==> src/rtl/tx_pcs_pkg.sv <==
// tx_pcs_pkg: symbol constants, scheduler state encoding and sizing helper shared by the TX PCS.
package tx_pcs_pkg;
    localparam logic [7:0] K28_5_COM    = 8'hBC;
    localparam logic [7:0] K28_0_SKP    = 8'h1C;
    localparam logic [7:0] LOGICAL_IDLE = 8'h00;

    typedef enum logic [1:0] {IDLE, ALIGN, DATA, SKP} tx_sched_state_t;

    function automatic int max3(input int a, input int b, input int c);
        return a > b ? (a > c ? a : c) : (b > c ? b : c);
    endfunction
endpackage

==> src/rtl/pcs_sym_counter.sv <==
// pcs_sym_counter: up-counter with synchronous clear and a terminal-count flag against a runtime terminal value.
module pcs_sym_counter #(
    parameter int W = 4
) (
    input  logic         clk,
    input  logic         rst,
    input  logic         clr,
    input  logic [W-1:0] term,
    output logic [W-1:0] cnt,
    output logic         tc
);
    logic [W-1:0] cnt_d, cnt_q;

    always_comb cnt_d = clr ? '0 : cnt_q + 1'b1;

    always_ff @(posedge clk or posedge rst) begin
        if (rst) cnt_q <= '0;
        else     cnt_q <= cnt_d;
    end

    assign cnt = cnt_q;
    assign tc  = cnt_q == term;
endmodule

==> src/rtl/tx_pcs_scheduler.sv <==
// tx_pcs_scheduler: feeds the 8b/10b encoder with a COM alignment burst, then MAC symbols
// under valid/ready, with periodic SKP ordered sets and logical idle fill.
module tx_pcs_scheduler
    import tx_pcs_pkg::*;
#(
    parameter int SKP_INTERVAL = 1180,
    parameter int SKP_COUNT    = 3,
    parameter int ALIGN_LEN    = 16
) (
    input  logic       Bit_Rate_10,
    input  logic       Rst,
    input  logic       tx_en,
    input  logic [7:0] mac_data,
    input  logic       mac_datak,
    input  logic       mac_valid,
    output logic       mac_ready,
    output logic [7:0] data,
    output logic       TXDataK,
    output logic       enable,
    output logic       align_done
);
    localparam int CW = $clog2(max3(SKP_INTERVAL, ALIGN_LEN, SKP_COUNT + 1));
    localparam logic [CW-1:0] ALIGN_T = CW'(ALIGN_LEN - 1);
    localparam logic [CW-1:0] SKP_T   = CW'(SKP_COUNT);
    localparam logic [CW-1:0] SYM_T   = CW'(SKP_INTERVAL - 1);

    tx_sched_state_t state_q, state_d;
    logic [7:0]      data_q, data_d;
    logic            txdatak_q, txdatak_d, enable_q, enable_d, align_done_q, align_done_d;
    logic [CW-1:0]   pos_cnt, sym_cnt_unused;
    logic            pos_tc, sym_tc, skp_due, accept;

    assign skp_due   = state_q == DATA && sym_tc;
    assign mac_ready = tx_en && state_q == DATA && !skp_due;
    assign accept    = mac_valid && mac_ready;

    // One position counter serves both the COM burst and the ordered set; it restarts on every state change.
    pcs_sym_counter #(.W(CW)) u_pos_cnt (
        .clk  (Bit_Rate_10),
        .rst  (Rst),
        .clr  (state_d != state_q || (state_q != ALIGN && state_q != SKP)),
        .term (state_q == ALIGN ? ALIGN_T : SKP_T),
        .cnt  (pos_cnt),
        .tc   (pos_tc)
    );

    pcs_sym_counter #(.W(CW)) u_sym_cnt (
        .clk  (Bit_Rate_10),
        .rst  (Rst),
        .clr  (state_q != DATA || state_d != DATA),
        .term (SYM_T),
        .cnt  (sym_cnt_unused),
        .tc   (sym_tc)
    );

    always_comb begin
        state_d      = state_q;
        data_d       = LOGICAL_IDLE;
        txdatak_d    = 1'b0;
        enable_d     = tx_en && state_q != IDLE;
        align_done_d = tx_en && (state_q == DATA || state_q == SKP);
        if (!tx_en) state_d = IDLE;
        else begin
            case (state_q)
                IDLE:  state_d = ALIGN;
                ALIGN: begin
                    data_d    = K28_5_COM;
                    txdatak_d = 1'b1;
                    state_d   = pos_tc ? DATA : ALIGN;
                end
                DATA: begin
                    data_d    = accept ? mac_data : LOGICAL_IDLE;
                    txdatak_d = accept && mac_datak;
                    state_d   = skp_due ? SKP : DATA;
                end
                SKP: begin
                    data_d    = pos_cnt == '0 ? K28_5_COM : K28_0_SKP;
                    txdatak_d = 1'b1;
                    state_d   = pos_tc ? DATA : SKP;
                end
                default: state_d = IDLE;
            endcase
        end
    end

    always_ff @(posedge Bit_Rate_10 or posedge Rst) begin
        if (Rst) begin
            state_q      <= IDLE;
            data_q       <= LOGICAL_IDLE;
            txdatak_q    <= 1'b0;
            enable_q     <= 1'b0;
            align_done_q <= 1'b0;
        end else begin
            state_q      <= state_d;
            data_q       <= data_d;
            txdatak_q    <= txdatak_d;
            enable_q     <= enable_d;
            align_done_q <= align_done_d;
        end
    end

    assign data       = data_q;
    assign TXDataK    = txdatak_q;
    assign enable     = enable_q;
    assign align_done = align_done_q;
endmodule
==> config.mk <==
export PLATFORM = asap7
export DESIGN_NAME = tx_pcs_scheduler
export DESIGN_NICKNAME = d
export VERILOG_FILES = /design/src/rtl/tx_pcs_pkg.sv /design/src/rtl/pcs_sym_counter.sv /design/src/rtl/tx_pcs_scheduler.sv
export SDC_FILE = /design/constraint.sdc
export NUM_CORES = 1
export LEC_CHECK = 0
export BUFFER_PORTS_ARGS = -buffer_cell BUFx4_ASAP7_75t_R
export CORE_MARGIN = 2
export CORE_UTILIZATION = 51
export CORNER = WC
export CTS_CLUSTER_DIAMETER = 15
export DETAILED_ROUTE_END_ITERATION = 8
export GPL_TIMING_DRIVEN = 0
export PLACE_DENSITY = 0.73
export REMOVE_ABC_BUFFERS = 1
export SLEW_MARGIN = 20
export SYNTH_ARGS = -nofsm -noshare
export SYNTH_HDL_FRONTEND = slang
export SYNTH_SLANG_ARGS = --single-unit
export TNS_END_PERCENT = 20
==> constraint.sdc <==
# times in ps, capacitances in fF
create_clock -name Bit_Rate_10 -period 420 [get_ports Bit_Rate_10]
set_input_delay 84 -clock Bit_Rate_10 [delete_from_list [all_inputs] [get_ports Bit_Rate_10]]
set_output_delay 84 -clock Bit_Rate_10 [all_outputs]
set_load 1 [all_outputs]
==> results.cfg, run 1 <==
[run_status]
outcome = finished with violations
violations = setup timing

[power_and_ir_drop]
p_switching_mw = 0.0296
seqPwrFrac = 0.456
internal_power_mw = 0.0723
swShare = 0.290
combinationalPowerShare = 0.112
power_density_nw_per_um2 = 3370
clkPwrFrac = 0.432
p_leak_nw = 326
ir_drop_mv = 1.11

[sta]
skew_ps = 8.10
hold_viol_final = 0
period_needed_ps = 461
finalHoldWorstSlack_ps = 22.8
fmax_ghz = 2.17
tns_ps = -149
slew_violations = 0
slew-limit-headroom = 0.463
rsz0062_at_grt = true
timing.final.crit_share = 1.10
tightest_slew_ps = 172
fin_ws_ps = -41.5
setup_viol = 7

[floorplanning]
die_w_um = 10.9
initial_utilization = 0.548
die-area_um2 = 118
core_area_um2 = 43.7
core.rowCount = 24
boundaryPins = 25
die_y_um = 10.9

[setup_path]
end_kind = primary output
arrival_ps = 377
crit_start = u_sym_cnt.cnt[0]
r2r_cells = 6
cp_data_required_time_ps = 336
worstPathMaxFanout = 2
crit_end = mac_ready
r2r-start = u_sym_cnt.cnt[4]
critPathLaunchType = flop
path_class = reg -> out
reg2reg_slack_ps = -32
timing.rr.end = u_sym_cnt.cnt[9]

[synthesis]
synthTopCellsByArea = DFFASRHQNx1 (55%), XOR2x2 (4.7%), AND3x1 (4.4%)
yosysSeqAreaShare = 0.554
syn-cell-area_um2 = 24.0
synth_ff_type = DFFASRHQNx1
yosys_warnings = 1
synth_top_cell_by_area = DFFASRHQNx1
synth_seq_cells = 35
synth_common_cells = DFFASRHQNx1 (35), INVx1 (19), AND3x1 (12), OR3x1 (11), AND2x2 (10)
netlist.area_leader.share = 0.554
synth.distinct_cells = 25
postSynthAreaPerCell_um2 = 0.158
synthArstFlopShare = 1.00
yosysMostFrequentCell = DFFASRHQNx1
syn_inst = 152

[clock_network]
cts_max_path_buffers = 2
path_clk_slew_ps = 48
clkLatencyLatePin_ps = 76
cts_sinks = 35
root_buffer = BUFx2
cts_max_level = 2
cts_tree = built
cts_buffers = 5

[final_layout]
antenna-diode-count = 0
area_growth_pct = 26.6
drive_above_1_share = 0.327
final_core_util = 0.694
nets = 232
design_area_um2 = 30.3

[min_path]
worstHoldPathType = in -> async

[drt]
via_per_inst = 5.91
drt_iter0_markers = 44
wl_per_cell_um = 1.48
drt_wl_total_um = 397
drc = 0
drt-pass1-iter-count = 2
vias = 1585
drtAntennaViolNets = 0

[global_routing]
first_global_vias = 1415
grt_max_degree = 18
grt_first_pass_wirelength_um = 661
gr-total-overflow = 0
grt_usage = 0.0423

[placed_design]
place.gp.congestion = 0.508
dp_slack_ps = -37.0
numPortBuffers = 24
place_area_um2 = 29.0
hpwl_um = 303

[job]
cap_violations = 0
[flip-flops by register name, indices dropped and copies added (netlist names)]
signal	cells
u_pos_cnt.cnt	11
u_sym_cnt.cnt	11
data	8
state_q	2
TXDataK	1
align_done	1
enable	1
[power by group through the flow]
stage                     clock network, mW  registers, mW  logic, mW
after floorplan                           0         0.0481    0.00603
after global placement                    0         0.0482     0.0104
after detailed placement                  0         0.0482     0.0114
after CTS                            0.0451         0.0467     0.0115
after global routing                 0.0468         0.0467     0.0121
final                                0.0442         0.0467     0.0114
[cell families after synthesis]
kind of cell	synth area share
other cells	0.00182
buf+inv	0.0651
flops	0.554
compound gates	0.0839
simple gates	0.242
xor+xnor	0.0535
[metal layers]
layer  routed length, um  global-route usage
M2                   170               0.104
M3                   176              0.0713
M4                    36              0.0163
M5                    13              0.0167
M6                     0                   0
M7                     0                   0
[critical path: stages (launching register included)]
cell	delay, ps
DFFASRHQNx1	103
OR4x1	64
OR4x1	64
OA21x2	43
BUFx6f	27
[area by class of cell]
class                           count  area (um^2)
Multi-Input combinational cell     89         9.13
Tap cell                           48         1.40
Clock buffer                        8        0.714
Inverter                           19        0.846
Timing Repair Buffer               34         3.46
Fill cell                         241         13.4
Sequential cell                    35         13.3
Tie cell                           35         1.53
[metrics by stage]
stage | std cells | total power [mW]
floorplan | 178 | 0.0541
global placement | 250 | 0.0586
detailed placement | 252 | 0.0596
CTS | 266 | 0.103
global route | 268 | 0.106
finish | 268 | 0.102
[worst min-delay path by stage]
stage / start / end / slack [ps] / cells after the start
floorplan: state_q[1] / state_q[1] / 91 / 1
CTS: Rst / u_sym_cnt.cnt[9] / 19 / 2
global route: Rst / u_sym_cnt.cnt[3] / 17 / 2
global placement: state_q[1] / state_q[1] / 96 / 1
finish: Rst / u_sym_cnt.cnt[3] / 23 / 2
detailed placement: state_q[1] / state_q[1] / 98 / 1
[placed cells by master (no fill, tap or decap), types with 5 or more instances in the layout]
| cell | Yosys | final |
|---|---|---|
| AND2x2 | 10 | 10 |
| XOR2x2 | 7 | 7 |
| TIEHIx1 | 1 | 35 |
| DFFASRHQNx1 | 35 | 35 |
| AND3x1 | 12 | 12 |
| OAI21x1 | 6 | 6 |
| BUFx2 | 4 | 15 |
| NAND2x1 | 9 | 9 |
| OR3x1 | 11 | 11 |
| OR4x1 | 5 | 5 |
| INVx1 | 19 | 18 |
| AO21x1 | 6 | 6 |
| AND4x1 | 7 | 7 |
| BUFx4 | 0 | 23 |
[what timing repair did]
action,4_1_cts,5_1_grt
setup endpoints to repair,3,6
setup buffers,6,2
hold buffers,0,0
gates resized for setup,2,2
pin swaps,3,6
No activity file was read; power rests on OpenSTA's default activity.
==> run 2, diff against run 1 <==
Settings changed: SETUP_SLACK_MARGIN set to 30.0.
==> results.cfg, run 2 (synthesis results as in run 1) <==
[global_routing]
first_global_vias = 1417
gr-total-overflow = 0
grt_usage = 0.0422
grt_max_degree = 18
grt_first_pass_wirelength_um = 660

[setup_path]
worst-path-buf-inv = 1
cpMaxStageDelayCell = DFFASRHQNx1
end_kind = primary output
worstPathMaxFanout = 2
cpPeakStageDelay_ps = 102
critPathLaunchType = flop
critPathTopFamily = simple AND/OR/NAND/NOR gates
path_class = reg -> out
cp_cell_sequence = OR4x1 > OR4x1 > OA21x2 > BUFx6f
cp_data_required_time_ps = 336
cp_common_cell = OR4x1
arrival_ps = 378

[drt]
drt_wl_total_um = 397
drtAntennaViolNets = 0
drc = 0
drt_iter0_markers = 40
vias = 1568
drt-pass1-iter-count = 2
wl_per_cell_um = 1.48
via_per_inst = 5.85

[job]
cap_violations = 0

[power_and_ir_drop]
p_leak_nw = 326
ir_drop_mv = 1.11
power_density_nw_per_um2 = 3360
p_total_mw = 0.102

[sta]
tns_ps = -143
fmax_ghz = 2.17
hold_viol_final = 0
period_needed_ps = 462
skew_ps = 7.70
slew_violations = 0
setup_viol = 7
fin_ws_ps = -41.8
slew-limit-headroom = 0.467
rsz0062_at_grt = true
tightest_slew_ps = 170
timing.final.crit_share = 1.10
finalHoldWorstSlack_ps = 23.1

[run_status]
violations = setup timing
outcome = finished with violations

[floorplanning]
die_w_um = 10.9
die_y_um = 10.9
die-area_um2 = 118
core.rowCount = 24
core_area_um2 = 43.7
boundaryPins = 25
initial_utilization = 0.548

[final_layout]
antenna-diode-count = 0
drive_above_1_share = 0.327
area_growth_pct = 26.6
fin_cells = 268
nets = 232
final_cell_mix = DFFASRHQNx1 (35), TIEHIx1 (35), BUFx4 (23)

[clock_network]
cts_buffers = 5
root_buffer = BUFx2
cts_tree = built
clkLatencyLatePin_ps = 75
path_clk_slew_ps = 46
cts_sinks = 35
cts_max_path_buffers = 2
cts_max_level = 2

[min_path]
worstHoldPathType = in -> async

[placed_design]
numPortBuffers = 24
place.gp.congestion = 0.508
place_inst = 252
hpwl_um = 303
[run 2: cell counts in the layout (fill, tap and decap cells not counted)]
No cell type changed its count.
[run 2: final timing paths]
path	startpoint	endpoint	slack, ps	depth (start not counted)
worst min-delay path	Rst	u_sym_cnt.cnt[6]	23	2
max in group asynchronous	Rst	u_pos_cnt.cnt[3]	274	4
worst max register to register	u_sym_cnt.cnt[4]	u_sym_cnt.cnt[9]	-32	6
worst max-delay path	u_sym_cnt.cnt[0]	mac_ready	-42	4
min in group Bit_Rate_10	mac_data[1]	data[1]	41	2
worst min register to register	state_q[1]	state_q[1]	96	1
[run 2: per-layer routing]
layer  track usage  vias to the layer above  wire length [um]
M5          0.0167                        0                13
M7               0                        -                 0
M1               -                      605                 -
M2           0.104                      880               177
M6               0                        0                 0
M3          0.0710                       71               179
M4          0.0163                       12                27
[run 2: final cells by class]
type / count / area (um^2)
fill: 241 / 13.4
sequential: 35 / 13.3
multi-input combinational: 89 / 9.13
timing repair buffer: 34 / 3.46
tie: 35 / 1.53
tap: 48 / 1.40
inverter: 19 / 0.846
clock buffer: 8 / 0.714
[run 2: timing repair]
action	CTS	global route
setup buffers	6	2
pin swaps	5	16
setup endpoints to repair	7	8
gates resized for setup	2	2
hold buffers	0	0
endpoints found under the hold margin	0	0
[run 2: power by group]
part	internal [mW]	switching (mW)	total [mW]
logic	0.00564	0.00553	0.0114
registers	0.0458	0.000801	0.0467
clock network	0.0209	0.0230	0.0439
[run 2: per-stage QoR]
step                 util  instance area, um^2  setup slack [ps]
global route        0.694                 30.3             -52.7
CTS                 0.690                 30.2             -41.6
global placement    0.653                 28.6             -32.8
detailed placement  0.662                 29.0             -37.0
finish              0.694                 30.3             -41.8
floorplan               -                 24.7              2.35
==> run 3, diff against run 2 <==
Settings changed: BUFFER_PORTS_ARGS -buffer_cell BUFx4_ASAP7_75t_R to -buffer_cell BUFx2_ASAP7_75t_R.
==> results.cfg, run 3 (synthesis results as in run 1) <==
[power_and_ir_drop]
p_leak_nw = 296
power_density_nw_per_um2 = 3250
ir_drop_mv = 1.02

[setup_path]
cp_data_required_time_ps = 336
arrival_ps = 376
worstPathMaxFanout = 2
end_kind = primary output
path_class = reg -> out
critPathLaunchType = flop

[clock_network]
path_clk_slew_ps = 54
cts_buffers = 5
root_buffer = BUFx2
clkLatencyLatePin_ps = 78
cts_max_path_buffers = 2
cts_tree = built
cts_max_level = 2
cts_sinks = 35

[placed_design]
hpwl_um = 296
place.gp.congestion = 0.511
dp_slack_ps = -23.9
numPortBuffers = 24

[floorplanning]
core.rowCount = 24
initial_utilization = 0.548
die_y_um = 10.9
die-area_um2 = 118
core_area_um2 = 43.7
die_w_um = 10.9
boundaryPins = 25

[global_routing]
busiest_layer = M2
grt_max_degree = 18
first_global_vias = 1384
grt_first_pass_wirelength_um = 634
grt_usage = 0.0404
grtUsagem2 = 0.0963
m4_usage = 0.0163
gr-total-overflow = 0
grt_use_m3 = 0.0718

[sta]
rsz0062_at_grt = true
timing.final.crit_share = 1.10
setup_viol = 6
fmax_ghz = 2.17
slew_violations = 0
period_needed_ps = 460
tightest_slew_ps = 171
hold_viol_final = 0
slew-limit-headroom = 0.464
finalHoldWorstSlack_ps = 25.5
skew_ps = 8.00
fin_ws_ps = -40.2

[drt]
drtAntennaViolNets = 0
drt_iter0_markers = 25
wl_m3_um = 175
vias = 1515
drt_wl_total_um = 390
m4_length_um = 31
wl_m2_um = 170
via_per_inst = 5.65
wl_per_cell_um = 1.46
drc = 0
drt-pass1-iter-count = 3

[job]
cap_violations = 0

[run_status]
outcome = finished with violations
violations = setup timing

[final_layout]
drive_above_1_share = 0.323
final_common_cell = BUFx2
final_cell_mix = BUFx2 (36), DFFASRHQNx1 (35), TIEHIx1 (35)
antenna-diode-count = 0
area_growth_pct = 23.1
nets = 232
final_core_util = 0.675

[min_path]
worstHoldPathType = in -> reg
-- run 3: cell types whose count changed in the layout (fill, tap and decap cells not counted), moves of 2 or more --
| cell | change |
|---|---|
| BUFx6f | -2 |
| BUFx2 | +21 |
| INVx3 | +2 |
| BUFx4 | -23 |
-- run 3: worst paths after layout --
| path | cells past startpoint | from | slack, ps | endpoint |
|---|---|---|---|---|
| min | 2 | mac_data[1] | 26 | data[1] |
| min in group asynchronous | 3 | Rst | 28 | u_sym_cnt.cnt[8] |
| max | 4 | u_sym_cnt.cnt[3] | -40 | mac_ready |
| min reg2reg | 1 | state_q[1] | 95 | state_q[1] |
| max reg2reg | 6 | u_sym_cnt.cnt[4] | -30 | u_sym_cnt.cnt[9] |
| max in group asynchronous | 4 | Rst | 315 | u_pos_cnt.cnt[1] |
-- run 3: worst max-delay path: stages, from the launching register on --
cell and delay [ps]:
DFFASRHQNx1 105, OR4x1 63, OR4x1 61, OA21x2 42
BUFx3 29
-- run 3: layout make-up --
class,instances,area (um^2)
Inverter,19,0.846
Clock buffer,5,0.365
Clock inverter,3,0.233
Sequential cell,35,13.3
Tap cell,48,1.40
Timing Repair Buffer,34,2.76
Multi-Input combinational cell,89,9.11
Fill cell,227,14.2
Tie cell,35,1.53
-- run 3: metrics by stage --
| stage | setup TNS [ps] | cells | cell area (um^2) | power (mW) |
|---|---|---|---|---|
| global placement | -36.6 | 250 | 27.9 | 0.0572 |
| finish | -123 | 268 | 29.5 | 0.0959 |
| detailed placement | -42.0 | 252 | 28.3 | 0.0583 |
| floorplan | 0 | 178 | 24.7 | 0.0541 |
| CTS | -79.7 | 266 | 29.3 | 0.0967 |
| global route | -184 | 268 | 29.5 | 0.100 |
-- run 3: repair_timing --
action                                  in CTS  in global routing
endpoints found under the setup margin       7                  8
hold endpoints to repair                     0                  3
hold buffers                                 0                  1
setup buffers                                6                  1
resized for setup                            1                  1
pin swaps                                    5                  5
-- run 3: power breakdown --
group,leakage [nW],internal [mW],switching (mW)
sequential,66.2,0.0457,0.000840
combinational,221,0.00442,0.00555
clock,8.25,0.0122,0.0268
total,296,0.0624,0.0332
-- run 3: layer usage --
| layer | share of wire | vias up |
|---|---|---|
| M1 | - | 605 |
| M2 | 0.44 | 815 |
| M3 | 0.45 | 84 |
| M4 | 0.079 | 11 |
| M5 | 0.031 | 0 |
| M6 | 0 | 0 |
| M7 | 0 | - |
